<file path="src/rtl/btb_table_if.sv">
// Bus bundle between the fetch/execute stages and the branch target buffer.
// Groups the operation request (enable, op, update PC/target) and the lookup
// side (fetch PC and the combinational hit/prediction/target results) plus the
// occupancy status outputs.
//   master : drives enable, op, pc, upd_pc, upd_target; observes results
//   slave  : the BTB itself; the mirror image of master
interface btb_table_if #(
  parameter int ENTRIES = 8,
  parameter int PC_W    = 16
);
  localparam int CNT_W = $clog2(ENTRIES) + 1;

  logic             enable;
  logic [2:0]       op;
  logic [PC_W-1:0]  pc;
  logic [PC_W-1:0]  upd_pc;
  logic [PC_W-1:0]  upd_target;
  logic             hit;
  logic             prediction;
  logic [PC_W-1:0]  out_target;
  logic             full;
  logic [CNT_W-1:0] valid_count;

  modport master (
    output enable, op, pc, upd_pc, upd_target,
    input  hit, prediction, out_target, full, valid_count
  );

  modport slave (
    input  enable, op, pc, upd_pc, upd_target,
    output hit, prediction, out_target, full, valid_count
  );
endinterface

</file>
<file path="src/rtl/btb_table.sv">
// Fully-associative branch target buffer.
// Each entry holds a PC tag, a branch target and a 2-bit saturating predictor.
// Lookup on bus.pc is purely combinational (zero latency, independent of op and
// enable). Verify and insert operations use bus.upd_pc / bus.upd_target and take
// effect on the rising clock edge. Insert dedups on tag, then fills the lowest
// invalid slot, then falls back to a round-robin victim pointer.
// Ports:
//   clk    : clock, all state changes on posedge
//   rst_n  : asynchronous active-low reset
//   bus    : btb_table_if slave modport (op request, lookup, status)
module btb_table #(
  parameter int ENTRIES = 8,
  parameter int PC_W    = 16,
  parameter int TAG_LSB = 1
) (
  input  logic         clk,
  input  logic         rst_n,
  btb_table_if.slave   bus
);
  localparam int IDX_W = (ENTRIES > 1) ? $clog2(ENTRIES) : 1;
  localparam int CNT_W = $clog2(ENTRIES) + 1;
  localparam int TAG_W = PC_W - TAG_LSB;

  typedef enum logic [2:0] {
    OP_IDLE     = 3'b000,
    OP_CLEAR    = 3'b001,
    OP_VERIFY_F = 3'b010,
    OP_VERIFY_T = 3'b011,
    OP_LOOKUP   = 3'b100,
    OP_INSERT_F = 3'b110,
    OP_INSERT_T = 3'b111
  } op_e;

  logic [ENTRIES-1:0] valid_q, valid_d;
  logic [TAG_W-1:0]   tag_q    [ENTRIES];
  logic [TAG_W-1:0]   tag_d    [ENTRIES];
  logic [PC_W-1:0]    target_q [ENTRIES];
  logic [PC_W-1:0]    target_d [ENTRIES];
  logic [1:0]         ctr_q    [ENTRIES];
  logic [1:0]         ctr_d    [ENTRIES];
  logic [IDX_W-1:0]   ptr_q, ptr_d;

  logic [TAG_W-1:0]   pc_tag;
  logic [TAG_W-1:0]   upd_tag;
  logic               lk_hit;
  logic               lk_pred;
  logic [PC_W-1:0]    lk_tgt;
  logic               upd_hit;
  logic [IDX_W-1:0]   upd_idx;
  logic               free_hit;
  logic [IDX_W-1:0]   free_idx;
  logic [IDX_W-1:0]   slot;
  logic [CNT_W-1:0]   cnt;

  assign pc_tag  = bus.pc[PC_W-1:TAG_LSB];
  assign upd_tag = bus.upd_pc[PC_W-1:TAG_LSB];

  // Combinational lookup; tags are unique so OR-merging the matches is exact.
  always_comb begin
    lk_hit  = 1'b0;
    lk_pred = 1'b0;
    lk_tgt  = '0;
    for (int i = 0; i < ENTRIES; i++) begin
      lk_hit  = lk_hit  | (valid_q[i] && (tag_q[i] == pc_tag));
      lk_pred = lk_pred | ((valid_q[i] && (tag_q[i] == pc_tag)) & ctr_q[i][1]);
      lk_tgt  = lk_tgt  | ({PC_W{valid_q[i] && (tag_q[i] == pc_tag)}} & target_q[i]);
    end
  end

  // Update-side search: matching entry and lowest-index free slot.
  always_comb begin
    upd_hit  = 1'b0;
    upd_idx  = '0;
    free_hit = 1'b0;
    free_idx = '0;
    // Walk downward so the last assignment is the lowest free index.
    for (int i = ENTRIES - 1; i >= 0; i--) begin
      upd_hit  = upd_hit | (valid_q[i] && (tag_q[i] == upd_tag));
      upd_idx  = (valid_q[i] && (tag_q[i] == upd_tag)) ? IDX_W'(i) : upd_idx;
      free_hit = free_hit | !valid_q[i];
      free_idx = !valid_q[i] ? IDX_W'(i) : free_idx;
    end
  end

  // Occupancy count derived from the valid bits.
  always_comb begin
    cnt = '0;
    for (int i = 0; i < ENTRIES; i++) begin
      cnt = cnt + CNT_W'(valid_q[i]);
    end
  end

  // Next-state computation for clear / verify / insert.
  always_comb begin
    valid_d  = valid_q;
    tag_d    = tag_q;
    target_d = target_q;
    ctr_d    = ctr_q;
    ptr_d    = ptr_q;
    slot     = '0;
    if (bus.enable) begin
      case (op_e'(bus.op))
        OP_CLEAR: begin
          valid_d = '0;
          ptr_d   = '0;
          for (int i = 0; i < ENTRIES; i++) begin
            tag_d[i]    = '0;
            target_d[i] = '0;
            ctr_d[i]    = 2'b01;
          end
        end
        OP_VERIFY_T: begin
          if (upd_hit && (ctr_q[upd_idx] != 2'b11)) begin
            ctr_d[upd_idx] = ctr_q[upd_idx] + 2'b01;
          end else begin
            ctr_d[upd_idx] = ctr_q[upd_idx];
          end
        end
        OP_VERIFY_F: begin
          if (upd_hit && (ctr_q[upd_idx] != 2'b00)) begin
            ctr_d[upd_idx] = ctr_q[upd_idx] - 2'b01;
          end else begin
            ctr_d[upd_idx] = ctr_q[upd_idx];
          end
        end
        OP_INSERT_T, OP_INSERT_F: begin
          if (upd_hit) begin
            slot = upd_idx;
          end else if (free_hit) begin
            slot = free_idx;
          end else begin
            // Round-robin victim; ENTRIES is a power of 2 so the add wraps.
            slot  = ptr_q;
            ptr_d = ptr_q + IDX_W'(1);
          end
          valid_d[slot]  = 1'b1;
          tag_d[slot]    = upd_tag;
          target_d[slot] = bus.upd_target;
          ctr_d[slot]    = (op_e'(bus.op) == OP_INSERT_T) ? 2'b10 : 2'b01;
        end
        default: begin
          valid_d = valid_q;
        end
      endcase
    end else begin
      valid_d = valid_q;
    end
  end

  // State registers with asynchronous reset.
  always_ff @(posedge clk or negedge rst_n) begin
    if (!rst_n) begin
      valid_q <= '0;
      ptr_q   <= '0;
      for (int i = 0; i < ENTRIES; i++) begin
        tag_q[i]    <= '0;
        target_q[i] <= '0;
        ctr_q[i]    <= 2'b01;
      end
    end else begin
      valid_q  <= valid_d;
      tag_q    <= tag_d;
      target_q <= target_d;
      ctr_q    <= ctr_d;
      ptr_q    <= ptr_d;
    end
  end

  assign bus.hit         = lk_hit;
  assign bus.prediction  = lk_pred;
  assign bus.out_target  = lk_tgt;
  assign bus.full        = &valid_q;
  assign bus.valid_count = cnt;
endmodule

</file>
<file path="src/flat_wrapper.sv">
// flat-port wrapper written by rule: the top's interface ports become plain ports
module btb_table_flat 
#(
  parameter int ENTRIES = 8,
  parameter int PC_W    = 16,
  parameter int TAG_LSB = 1
)
  (clk, rst_n, bus_enable, bus_op, bus_pc, bus_upd_pc, bus_upd_target, bus_hit, bus_prediction, bus_out_target, bus_full, bus_valid_count);
  btb_table_if #(.ENTRIES(ENTRIES), .PC_W(PC_W)) bus_i ();
  input  logic clk;
  input  logic rst_n;
  input wire logic [$bits(bus_i.enable)-1:0] bus_enable;
  input wire logic [$bits(bus_i.op)-1:0] bus_op;
  input wire logic [$bits(bus_i.pc)-1:0] bus_pc;
  input wire logic [$bits(bus_i.upd_pc)-1:0] bus_upd_pc;
  input wire logic [$bits(bus_i.upd_target)-1:0] bus_upd_target;
  output wire logic [$bits(bus_i.hit)-1:0] bus_hit;
  output wire logic [$bits(bus_i.prediction)-1:0] bus_prediction;
  output wire logic [$bits(bus_i.out_target)-1:0] bus_out_target;
  output wire logic [$bits(bus_i.full)-1:0] bus_full;
  output wire logic [$bits(bus_i.valid_count)-1:0] bus_valid_count;
  assign bus_i.enable = bus_enable;
  assign bus_i.op = bus_op;
  assign bus_i.pc = bus_pc;
  assign bus_i.upd_pc = bus_upd_pc;
  assign bus_i.upd_target = bus_upd_target;
  assign bus_hit = bus_i.hit;
  assign bus_prediction = bus_i.prediction;
  assign bus_out_target = bus_i.out_target;
  assign bus_full = bus_i.full;
  assign bus_valid_count = bus_i.valid_count;
  btb_table #(.ENTRIES(ENTRIES), .PC_W(PC_W), .TAG_LSB(TAG_LSB)) u_core (.clk(clk), .rst_n(rst_n), .bus(bus_i));
endmodule
</file>
<file path="config.mk">
export PLATFORM = asap7
export DESIGN_NAME = btb_table_flat
export DESIGN_NICKNAME = d
export VERILOG_FILES = /design/src/rtl/btb_table_if.sv /design/src/rtl/btb_table.sv /design/src/flat_wrapper.sv
export SDC_FILE = /design/constraint.sdc
export NUM_CORES = 1
export LEC_CHECK = 0
export ABC_AREA = 0
export BUFFER_PORTS_ARGS = -buffer_cell BUFx2_ASAP7_75t_R
export CAP_MARGIN = 20
export CORE_MARGIN = 0.5
export CORE_UTILIZATION = 47
export CORNER = BC
export DETAILED_ROUTE_END_ITERATION = 10
export PLACE_DENSITY = 0.71
export SYNTH_ARGS = -nofsm -noshare
export SYNTH_HDL_FRONTEND = slang
export SYNTH_SLANG_ARGS = --single-unit
export TNS_END_PERCENT = 50
</file>
<file path="constraint.sdc">
# times in ps, capacitances in fF
create_clock -name clk -period 525 [get_ports clk]
set_input_delay 52.5 -clock clk [delete_from_list [all_inputs] [get_ports clk]]
set_output_delay 52.5 -clock clk [all_outputs]
set_load 0.5 [all_outputs]
</file>
# Word-level counts from Yosys, hierarchy flattened
# Index checks and enable logic that the tools add are counted.
[op_classes]
add_sub_neg = 10
magnitude_cmp = 6
eq_ne = 24
n_mux = 49
n_bitwise = 54
reduce_logical = 37
[ops]
columns = ["operator", "n"]
rows = [
  ["128-bit one-hot mux with 2 select lines", 1],
  ["15-bit equality test", 16],
  ["120-bit one-hot mux with 2 select lines", 1],
  ["16-bit AND", 8],
  ["128-bit bitwise mux", 1],
  ["120-bit bitwise mux", 1],
  ["16-bit OR", 7],
  ["3-bit two-way mux", 22],
  ["16-bit bitwise mux", 4],
  ["16-bit one-hot mux with 4 select lines", 1],
  ["16-bit demux with 3-bit select", 1],
  ["16-bit two-way mux", 3],
  ["15-bit demux with 3-bit select", 1],
  ["1-bit OR", 28],
  ["4-bit by 1-bit adder with 4-bit output", 6],
  ["1-bit logical AND", 21],
  ["8-bit one-hot mux with 2 select lines", 1],
  ["15-bit two-way mux", 1],
  ["2-bit demux with 3-bit select", 2],
  ["2-bit two-way mux", 5],
  ["1-bit AND", 8],
  ["4-bit greater-or-equal comparator (second input constant)", 2],
  ["1-bit zero test", 8],
  ["4-bit by 1-bit < comparator with 1-bit output (second input constant)", 2],
  ["22 further kinds", 29],
]
[word_totals]
reg_bits = 275
in_bits = 54
output_inout_bits = 23
wordCells = 206

# Logic depth before layout (Yosys ltp)
# Gate-level depths: netlist of the first run.
[logic_depth]
ltp_word = 20
mapped_depth = 16

# Worst setup path after synthesis of the first run
# No wires, ideal clock.
[synth_path]
kind = "input -> register"
start = "input bus_upd_pc[7]"
end = "register u_core.ctr_q[3] (netlist bit)"
arrival_ps = 356.2
t_required_ps = 510.5
slack_ps = 154.3
stages = 13
cell_sequence = "BUFx6f BUFx4f XOR2x1 AND5x1 AND5x1 AOI211x1 AO221x2 OA33x2 OA211x2 NAND2x1 AO211x2 AND5x1 OR3x2"
[synth_between]
elab_chain_cells = 20
elab_cells_between_ends = 62
cone_classes = "2 x add/sub; 4 x order compare; 9 x eq/ne; 25 x mux; 9 x bitwise; 13 x reduce/logical"
[synth_rtl]
columns = ["element", "line_no", "text"]
rows = [
  ["start, declared", "flat_wrapper.sv:15", "input wire logic [$bits(bus_i.upd_pc)-1:0] bus_upd_pc;"],
  ["15-bit equality test", "btb_table.sv:78, btb_table.sv:79", ""],
  ["1-bit logical AND", "btb_table.sv:78, btb_table.sv:79", ""],
  ["3-bit two-way mux (8 in a row)", "btb_table.sv:79", "upd_idx = (valid_q[i] && (tag_q[i] == upd_tag)) ? IDX_W'(i) : upd_idx;"],
  ["3-bit two-way mux", "btb_table.sv:127", "if (upd_hit) begin"],
  ["3-bit two-way mux", "btb_table.sv:102", "case (op_e'(bus.op))"],
  ["3-bit two-way mux", "btb_table.sv:101", "if (bus.enable) begin"],
  ["3-bit NOT with 4-bit output", "btb_table.sv:139", "ctr_d[slot] = (op_e'(bus.op) == OP_INSERT_T) ? 2'b10 : 2'b01;"],
  ["4-bit greater-or-equal comparator (implied by the code) / 4-bit by 1-bit < comparator with 1-bit output (equally long branches)", "btb_table.sv:139", ""],
  ["1-bit logical AND (implied by the code)", "btb_table.sv:139", ""],
  ["2-bit two-way mux", "btb_table.sv:139", ""],
  ["2-bit demux with 3-bit select", "btb_table.sv:139", ""],
  ["16-bit bitwise mux", "btb_table.sv:139", ""],
  ["16-bit one-hot mux with 4 select lines (*)", "btb_table.sv:102", ""],
  ["end signal, assigned", "btb_table.sv:164", "ctr_q <= ctr_d;"],
  ["end, declared", "btb_table.sv:39", "logic [1:0] ctr_q [ENTRIES];"],
]
# Every way passes the cells marked *; elsewhere a longest branch is shown, timed or not. The select of a mux whose other input is x is not followed.
# A chain may end at the register's enable or synchronous reset.

# Worst setup path in the final report of the first run
[layout_path]
start = "register u_core.tag_q[90] (netlist bit)"
end = "output bus_out_target[14]"
[layout_between]
elab_chain_cells = 10
[layout_rtl]
columns = ["element", "line_no", "text"]
rows = [
  ["start, declared", "btb_table.sv:35", "logic [TAG_W-1:0] tag_q [ENTRIES];"],
  ["start signal, assigned", "btb_table.sv:162", "tag_q <= tag_d;"],
  ["15-bit equality test", "btb_table.sv:66", "lk_tgt = lk_tgt | ({PC_W{valid_q[i] && (tag_q[i] == pc_tag)}} & target_q[i]);"],
  ["1-bit logical AND", "btb_table.sv:66", ""],
  ["16-bit AND", "btb_table.sv:66", ""],
  ["16-bit OR (7 in a row)", "btb_table.sv:66", ""],
  ["end, declared", "flat_wrapper.sv:19", "output wire logic [$bits(bus_i.out_target)-1:0] bus_out_target;"],
]
# No other way between the ends.

==> results of run 1 <==
-- cells in the mapped netlist, drive strengths merged (3+ instances only) --
master / instances
OAI21: 190
BUF: 179
AND5: 25
XNOR2: 119
AND4: 38
OA222: 5
INV: 83
FA: 4
OR2: 39
XOR2: 63
AO22: 14
AOI22: 28
OA22: 15
AOI21: 23
OAI22: 121
DFFASRHQN: 275
OR4: 58
AO221: 9
AO222: 3
NOR2: 31
AO32: 44
AND2: 27
AND3: 16
OA211: 12
OR5: 16
OA21: 31
OR3: 210
AO21: 36
NAND3: 4
NAND2: 92
-- metrics by stage --
step	power, W	area [µm²]	setup WS, ps
2_1_floorplan	0.001028	286.7	154.3
4_1_cts	0.001719	295.0	75.04
3_5_place_dp	0.001103	287.6	70.64
5_1_grt	0.001766	295.5	65.67
6_report	0.001728	295.5	74.24
3_3_place_gp	0.001099	287.6	73.61
-- registers in the layout, summed over array words and instances (netlist names) --
register and flops:
u_core.ctr_q 16, u_core.ptr_q 3, u_core.tag_q 120, u_core.target_q 128, u_core.valid_q 8
-- worst reg2reg max path, delay by kind of cell, from the launching register on --
| family | cells | stage delay [ps] |
|---|---|---|
| flip-flops | 1 | 60 |
| XOR/XNOR | 1 | 32 |
| AO/OA/AOI/OAI | 5 | 121 |
| buffers and inverters | 2 | 64 |
| AND/OR/NAND/NOR | 4 | 146 |
-- metal layers --
layer / global-route usage (%) / up-vias / share of wire (%)
M1: - / 6878 / -
M2: 34.37 / 12000 / 32
M3: 30.31 / 2066 / 51
M4: 3.152 / 190 / 15
M5: 2.419 / 4 / 2.6
M6: 0 / 0 / 0.090
M7: 0 / - / 0
-- repair_timing --
item,4_1_cts,5_1_grt
setup buffers,0,0
hold buffers,9,3
resized for setup,0,0
hold endpoints to repair,9,20
-- cells by family after synthesis --
group           synth area share (%)
flops                          37.95
other cells                  0.01592
buf+inv                        7.228
simple gates                   19.07
fa+ha+maj                     0.2972
xor+xnor                       10.63
compound gates                 24.82
-- power by group --
group	total (W)	switching (W)	internal, W	leakage (nW)
clock network	0.000627	0.000294	0.000333	6.35
logic	0.000505	0.000285	0.000220	117
registers	0.000597	0.0000711	0.000526	27.7
-- cell type report --
| type | instances | area, µm² | area share [%] |
|---|---|---|---|
| Clock inverter | 4 | 0.5978 | 0.2023 |
| Clock buffer | 23 | 6.138 | 2.077 |
| Timing Repair Buffer | 149 | 12.99 | 4.396 |
| Inverter | 83 | 3.630 | 1.228 |
| Tie cell | 275 | 12.03 | 4.070 |
| Sequential cell | 275 | 104.2 | 35.28 |
| Multi-Input combinational cell | 1285 | 150.7 | 50.99 |
| Tap cell | 178 | 5.190 | 1.756 |
-- how the worst min path moves through the flow --
stage / end
floorplan: u_core.ctr_q[0]
global placement: u_core.target_q[85]
detailed placement: u_core.target_q[94]
CTS: u_core.target_q[74]
global route: u_core.target_q[76]
finish: u_core.target_q[78]
==> flow_summary.json, run 1 <==
{
  "status": "complete, no violations",
  "worst_r2r_endpoint": "u_core.tag_q[96]",
  "synth.avg_cell_area_um2": 0.1507,
  "slew_viol_final": 0,
  "drc": 0,
  "cts-htree-levels": 1,
  "finalSetupViolCount": 0,
  "first_global_vias": 18270,
  "startpoint": "u_core.tag_q[90]",
  "ys_types": 54,
  "wl_per_cell_um": 3.431,
  "ios": 77,
  "relSlewSlack_pct": 32.89,
  "dp.cells": 2232,
  "wl_m3_um": 3967,
  "dr_wl_m4_um": 1152,
  "clkSlewWorstSetupHoldPaths_ps": 16,
  "drive_gt1_share_pct": 24.59,
  "fp-row-count": 89,
  "p_leak_nw": 151.3,
  "grt_max_degree": 115,
  "synth_top_area_share_pct": 37.95,
  "avgViaCountPerCell": 9.305,
  "area_growth_pct": 7.568,
  "clock-sinks": 275,
  "required_ps": 473,
  "numCtsBuffers": 16,
  "period_share_pct": 85.86,
  "power.density_nw_per_um2": 5849,
  "max_cap_viol_count": 0,
  "overflow": 0,
  "rsz0062_at_grt": "false",
  "critical_path_class": "flop to primary output",
  "crit_path_top_delay_cell": "DFFASRHQNx1",
  "period_needed_ps": 450.8,
  "cp_cell_sequence": "XNOR2x2 -> OR4x1 -> OR5x1 -> OR4x1 -> OR4x1 -> BUFx3 -> OAI22x1 -> OR4x1 -> BUFx2",
  "crit_family": "simple AND/OR/NAND/NOR gates",
  "crit_fanout": 10,
  "slowest_delay_ps": 65,
  "syn_inst": 1823,
  "ys_ff_latch": 275,
  "cts-root-buf": "BUFx8",
  "synth_area_um2": 274.7,
  "rr_startpoint": "u_core.tag_q[16]",
  "grt.total_usage_pct": 14.43,
  "worst_slew_pin_slew_ps": 214.7,
  "worstPathArrival_ps": 398,
  "die_w_um": 25.18,
  "dr_total_vias": 21140,
  "cp-endpoint": "bus_out_target[14]",
  "routabilityCongestion": 0.6230,
  "final_cells": 2272,
  "die_area_um2": 633.9,
  "path_depth": 9,
  "cts_max_path_buffers": 3,
  "die_h_um": 25.18,
  "diodes": 0,
  "crit_top_cell": "OR4x1",
  "reg2reg_depth": 12,
  "synth_largest_area_cell": "DFFASRHQNx1",
  "synthFlopType": "DFFASRHQNx1",
  "post-dp-hpwl_um": 5234,
  "fillCellCount": 2749,
  "endpoint_kind": "primary output",
  "utilization_pct": 51.06,
  "drtPass1Iterations": 4,
  "crit_buf_inv": 2,
  "cp-start-kind": "flop",
  "whs_path_depth": 2,
  "finalWirelength_um": 7795,
  "final_antenna_net_count": 0,
  "start_util_pct": 47.47,
  "r2r_slack_ps": 86,
  "yosysWarnings": 1,
  "max_freq_mhz": 2218,
  "portBuffers": 74,
  "clk_latency_ps": 69,
  "synthTopCellsByArea": "DFFASRHQNx1, OAI21x1, XNOR2x2",
  "postSynth.asyncResetShare_pct": 100.0,
  "hp-start": "bus_upd_target[14]",
  "min-delay-path-class": "primary input to flop",
  "final.setup.tns_ps": 0,
  "wl_m2_um": 2469,
  "seq_area_frac_synth_pct": 37.95,
  "core_area_um2": 578.7,
  "cts_tree": "built",
  "drtIter0Drc": 616,
  "clock_skew_ps": 7.602,
  "ir_drop_v": 0.002825,
  "final_cell_mix": "DFFASRHQNx1, TIEHIx1, OR3x1",
  "grt_pass1_wl_um": 11320,
  "hold_slack_ps": 1.965,
  "num-nets-final": 2143,
  "finalHoldViolations": 0
}
(Power assumes the default switching activity.)
==> run 2, diff against run 1 <==
--- a/config.mk
+++ b/config.mk
@@ -6,13 +6,14 @@
 export NUM_CORES = 1
 export LEC_CHECK = 0
 export ABC_AREA = 0
-export BUFFER_PORTS_ARGS = -buffer_cell BUFx2_ASAP7_75t_R
 export CAP_MARGIN = 20
 export CORE_MARGIN = 0.5
 export CORE_UTILIZATION = 47
 export CORNER = BC
 export DETAILED_ROUTE_END_ITERATION = 10
-export PLACE_DENSITY = 0.71
+export DONT_BUFFER_PORTS = 1
+export GPL_TIMING_DRIVEN = 0
+export PLACE_DENSITY = 0.7
 export SYNTH_ARGS = -nofsm -noshare
 export SYNTH_HDL_FRONTEND = slang
 export SYNTH_SLANG_ARGS = --single-unit
==> constraint.sdc (replaced) <==
# times in ps, capacitances in fF
create_clock -name clk -period 525 [get_ports clk]
set_input_delay 52.5 -clock clk [delete_from_list [all_inputs] [get_ports clk]]
set_output_delay 52.5 -clock clk [all_outputs]
set_load 5 [all_outputs]
==> run 2 against run 1 <==
Against the previous run:
- count of clock-buffer cells in the layout is the same
- final area increased by 2.3%
- sequential power shrank 2%
- critical path depth rose by 1
- first-iteration DRC count down 7.0%
- hold slack worse by 0.76 ps
- largest cell class unchanged
==> flow_summary.json, run 2 (same netlist as run 1, synthesis figures left out) <==
{
  "status": "complete, no violations",
  "rsz0062_at_grt": "false",
  "ir_drop_v": 0.002594,
  "combPwrFrac_pct": 31.2,
  "dpl_cell_area_um2": 291.9,
  "stdcell_area_um2": 302.5,
  "utilization_pct": 52.26,
  "drc": 0,
  "grt_max_degree": 140,
  "dr_total_vias": 22140,
  "num-nets-final": 2214,
  "first_global_vias": 18640,
  "drtIter0Drc": 573,
  "hold_slack_ps": 1.203,
  "p_seq_share_pct": 32.8,
  "grt.total_usage_pct": 16.27,
  "die_area_um2": 633.9,
  "cp-start-kind": "flop",
  "diodes": 0,
  "max_freq_mhz": 2207,
  "final_cell_mix": "DFFASRHQNx1, TIEHIx1, OR3x1",
  "core_area_um2": 578.7,
  "postCtsSetupBuffers": 0,
  "ios": 77,
  "cts_max_path_buffers": 3,
  "crit_top_cell": "OR4x1",
  "drive_gt1_share_pct": 27.02,
  "avgViaCountPerCell": 9.449,
  "finalHoldViolations": 0,
  "period_needed_ps": 453.0,
  "post-dp-hpwl_um": 6204,
  "start_util_pct": 47.47,
  "grt_pass1_wl_um": 12330,
  "period_share_pct": 86.29,
  "clk_latency_ps": 68,
  "routabilityCongestion": 0.6474,
  "largest_reg_flops": 128,
  "clock_skew_ps": 6.908,
  "die_h_um": 25.18,
  "slew_viol_final": 0,
  "critical_path_class": "flop to primary output",
  "final_antenna_net_count": 0,
  "area_growth_pct": 10.09,
  "required_ps": 473,
  "clkSlewWorstSetupHoldPaths_ps": 16,
  "overflow": 0,
  "top_regs": "u_core.target_q x128, u_core.tag_q x120, u_core.ctr_q x16",
  "holdBufCountCts": 38,
  "numCtsBuffers": 17,
  "switchingPower_w": 0.0006789,
  "crit_fanout": 10,
  "min-delay-path-class": "primary input to asynchronous set/reset pin",
  "portBuffers": 0,
  "crit_path_top_delay_cell": "BUFx2",
  "p_int_w": 0.001104,
  "max_cap_viol_count": 0,
  "relSlewSlack_pct": 21.53,
  "top_register": "u_core.target_q",
  "worstPathArrival_ps": 401,
  "power.share.switching_pct": 38.08,
  "cts-root-buf": "BUFx8",
  "cts-htree-levels": 1,
  "endpoint_kind": "primary output",
  "worst_slew_pin_slew_ps": 251.1,
  "slowest_delay_ps": 45,
  "finalSetupViolCount": 0,
  "power.density_nw_per_um2": 5894,
  "p_leak_nw": 158.4,
  "die_w_um": 25.18,
  "clock_power_share_pct": 36.0,
  "drtPass1Iterations": 4,
  "clock-sinks": 275,
  "finalWirelength_um": 8860,
  "final.setup.tns_ps": 0,
  "cts_tree": "built",
  "cp_cell_sequence": "BUFx2 -> XNOR2x2 -> OR4x1 -> OR5x1 -> OR4x1 -> OR4x1 -> BUFx2 -> BUFx2 -> OAI22x1 -> OR4x1",
  "wl_per_cell_um": 3.781,
  "fp-row-count": 89
}
## run 2: changes by cell type in the layout (fill, tap and decap cells not counted), moves of 2 or more
cell | before | now
BUFx3 | 46 | 28
BUFx4f | 0 | 9
BUFx2 | 86 | 156
BUFx8 | 5 | 9
CKINVDCx5p33 | 0 | 2
BUFx12f | 0 | 5
## run 2: critical path: cells and delay by family (launching register included)
kind            cells  cell delay [ps]
simple gates        5              134
buf+inv             3               97
flops               1               40
xor+xnor            1               28
compound gates      1               16
## run 2: path summary, 6_finish.rpt
path                                      from                   end  slack [ps]  cells after the start
max in group asynchronous                rst_n  u_core.target_q[101]         410                      3
hold / removal                           rst_n       u_core.ctr_q[0]           1                      1
hold reg to reg            u_core.target_q[92]   u_core.target_q[92]          42                      1
min in group clk                    bus_enable       u_core.ctr_q[1]           6                      2
setup / recovery             u_core.tag_q[100]     bus_out_target[6]          72                     10
setup reg to reg              u_core.tag_q[33]   u_core.target_q[39]         111                     14
## run 2: cell type report
type | instances | area, µm²
fill | 2827 | 276.3
multi-input combinational | 1285 | 150.6
sequential | 275 | 104.2
buffer | 179 | 16.23
tie | 275 | 12.03
clock buffer | 23 | 6.299
tap | 178 | 5.190
inverter | 83 | 3.630
timing repair buffer | 40 | 3.368
clock inverter | 5 | 0.8894
## run 2: through the flow
step,power (W),cells,setup slack (ps)
2_1_floorplan,0.001039,2097,154.3
3_3_place_gp,0.001113,2275,103.2
3_5_place_dp,0.001118,2275,102.1
4_1_cts,0.001770,2341,78.21
5_1_grt,0.001818,2343,67.03
6_report,0.001783,2343,71.98
## run 2: power groups by stage
stage / clock network [W] / logic [W] / registers [W]
floorplan: 0 / 0.000456 / 0.000583
global route: 0.000662 / 0.000570 / 0.000586
CTS: 0.000640 / 0.000546 / 0.000584
detailed placement: 0 / 0.000523 / 0.000595
finish: 0.000642 / 0.000556 / 0.000585
global placement: 0 / 0.000518 / 0.000594
## run 2: metal layers
layer | GRT usage (%) | wire length (µm) | part of all wire [%]
M5 | 3.769 | 320 | 3.6
M2 | 36.29 | 2728 | 31
M3 | 33.14 | 4315 | 49
M7 | 0 | 0 | 0
M4 | 6.498 | 1494 | 17
M6 | 0 | 0 | 0
==> run 3, diff against run 2 <==
--- a/config.mk
+++ b/config.mk
@@ -6,14 +6,14 @@
 export NUM_CORES = 1
 export LEC_CHECK = 0
 export ABC_AREA = 0
+export BUFFER_PORTS_ARGS = -buffer_cell BUFx2_ASAP7_75t_R
 export CAP_MARGIN = 20
 export CORE_MARGIN = 0.5
-export CORE_UTILIZATION = 47
+export CORE_UTILIZATION = 30
 export CORNER = BC
 export DETAILED_ROUTE_END_ITERATION = 10
-export DONT_BUFFER_PORTS = 1
 export GPL_TIMING_DRIVEN = 0
-export PLACE_DENSITY = 0.7
+export PLACE_DENSITY = 0.53
 export SYNTH_ARGS = -nofsm -noshare
 export SYNTH_HDL_FRONTEND = slang
 export SYNTH_SLANG_ARGS = --single-unit
==> run 3 against run 2 <==
Against the previous run:
- clock skew increased by 2.7 ps
- final area increased by 2.1%
- cell count increased by 6.0%
- sequential power about the same
- die area increased by 54%
- via count increased by 0.34%
- non-clock buffer count increased by 37
- largest cell class unchanged
==> flow_summary.json, run 3 (same netlist as run 1, synthesis figures left out) <==
{
  "cts_tree": "built",
  "crit_fanout": 10,
  "hp-start": "bus_upd_target[9]",
  "max_freq_mhz": 2121,
  "cts-htree-levels": 1,
  "cp-start-kind": "flop",
  "power.density_nw_per_um2": 5986,
  "cts-root-buf": "BUFx8",
  "top_register": "u_core.target_q",
  "clock_skew_ps": 9.564,
  "crit_buf_inv": 4,
  "fp-row-count": 111,
  "drc": 0,
  "area_growth_pct": 12.43,
  "top_regs": "u_core.target_q x128, u_core.tag_q x120, u_core.ctr_q x16",
  "whs_path_depth": 3,
  "die_w_um": 31.26,
  "overflow": 0,
  "clk_latency_ps": 73,
  "period_share_pct": 89.79,
  "num-nets-final": 2252,
  "slew_viol_final": 0,
  "cp_cell_sequence": "BUFx2 -> XNOR2x2 -> OR4x1 -> OR5x1 -> OR4x1 -> OR4x1 -> BUFx2 -> BUFx2 -> OAI22x1 -> OR4x1 -> BUFx2",
  "required_ps": 473,
  "die_h_um": 31.26,
  "finalHoldViolations": 0,
  "wl_per_cell_um": 3.948,
  "finalSetupViolCount": 0,
  "worstPathArrival_ps": 419,
  "rsz0062_at_grt": "false",
  "diodes": 0,
  "fillCellCount": 4135,
  "period_needed_ps": 471.4,
  "numCtsBuffers": 18,
  "cts-resized-gates": 0,
  "routabilityCongestion": 0.6313,
  "start_util_pct": 30.37,
  "final_cell_mix": "DFFASRHQNx1, TIEHIx1, OR3x1",
  "drive_gt1_share_pct": 28.34,
  "r2r_slack_ps": 101,
  "hold_end": "u_core.target_q[73]",
  "avgViaCountPerCell": 8.947,
  "stdcell_area_um2": 308.9,
  "max_cap_viol_count": 0,
  "multi_input_area_um2": 150.6,
  "ios": 77,
  "slowest_delay_ps": 47,
  "relSlewSlack_pct": 25.74,
  "dr_total_vias": 22220,
  "p_leak_nw": 161.2,
  "postCtsSetupBuffers": 0,
  "reg2reg_depth": 15,
  "status": "complete, no violations",
  "core_area_um2": 904.7,
  "grt_max_degree": 90,
  "clock-sinks": 275,
  "worst_slew_pin_slew_ps": 237.6,
  "dpl_cell_area_um2": 299.8,
  "drtIter0Drc": 658,
  "cts_max_path_buffers": 3,
  "portBuffers": 54,
  "crit_path_top_delay_cell": "BUFx2",
  "first_global_vias": 18730,
  "final.setup.tns_ps": 0,
  "crit_family": "simple AND/OR/NAND/NOR gates",
  "min-delay-path-class": "primary input to flop",
  "final_antenna_net_count": 0,
  "clkSlewWorstSetupHoldPaths_ps": 15,
  "die_area_um2": 977.3,
  "grt.total_usage_pct": 11.82,
  "endpoint_kind": "primary output",
  "post-dp-hpwl_um": 6980,
  "drtPass1Iterations": 4,
  "worst_r2r_endpoint": "u_core.tag_q[79]",
  "rr_startpoint": "u_core.tag_q[104]",
  "grt_pass1_wl_um": 13440,
  "ir_drop_v": 0.002937,
  "total_power_w": 0.001849,
  "largest_reg_flops": 128,
  "critical_path_class": "flop to primary output",
  "finalWirelength_um": 9802,
  "register_area_um2": 104.2
}
-- run 3: area by class of cell --
type,count,area share [%]
plain buffers,179,5.253
clock buffers,28,2.233
clock inverters,3,0.2407
inverters,83,1.175
multi-input cells,1285,48.75
flip-flops and latches,275,33.75
well taps,278,2.624
tie cells,275,3.894
repair buffers,77,2.082
-- run 3: repair_timing --
item / 4_1_cts / 5_1_grt
hold endpoints to repair: 60 / 0
setup endpoints to repair: 0 / 0
hold buffers: 20 / 0
-- run 3: tightest hold or removal path: stages --
cell and delay [ps]:
BUFx2 10, BUFx2 13, AO32x1 16
-- run 3: how the worst max path moves through the flow --
| stage | slack [ps] | start | depth (start not counted) | to |
|---|---|---|---|---|
| finish | 54 | u_core.tag_q[90] | 11 | bus_out_target[9] |
| global route | 37 | u_core.tag_q[90] | 11 | bus_out_target[1] |
| CTS | 48 | u_core.tag_q[90] | 11 | bus_out_target[15] |
| detailed placement | 83 | bus_upd_pc[1] | 15 | u_core.target_q[101] |
| global placement | -69 | rst_n | 1 | u_core.ctr_q[10] |
| floorplan | 154 | bus_upd_pc[7] | 13 | u_core.ctr_q[3] |
-- run 3: report_power, final --
part	internal, W	switching (W)	total, W
registers	0.000527	0.0000567	0.000584
clock network	0.000373	0.000313	0.000686
logic	0.000241	0.000337	0.000579
total	0.00114	0.000707	0.00185
-- run 3: per-layer routing --
metal  vias to the layer above  part of all wire (%)  track usage [%]  wire length (µm)
M4                         180                    11            2.855              1084
M3                        1900                    50            24.61              4872
M1                        7098                     -                -                 -
M5                           0                   3.0            2.240               290
M2                       13040                    36            27.74              3555
M7                           -                     0                0                 0
M6                           0                     0                0                 0
-- run 3: stage by stage --
| stage | util (%) | setup slack [ps] | hold slack, ps | instances |
|---|---|---|---|---|
| 2_1_floorplan | - | 154.3 | 26.71 | 2097 |
| 3_3_place_gp | 33.02 | -69.14 | 40.19 | 2429 |
| 3_5_place_dp | 33.14 | 83.12 | 40.41 | 2432 |
| 4_1_cts | 34.14 | 47.61 | 0.1930 | 2483 |
| 5_1_grt | 34.14 | 37.26 | 0.7208 | 2483 |
| 6_report | 34.14 | 53.58 | 5.632 | 2483 |
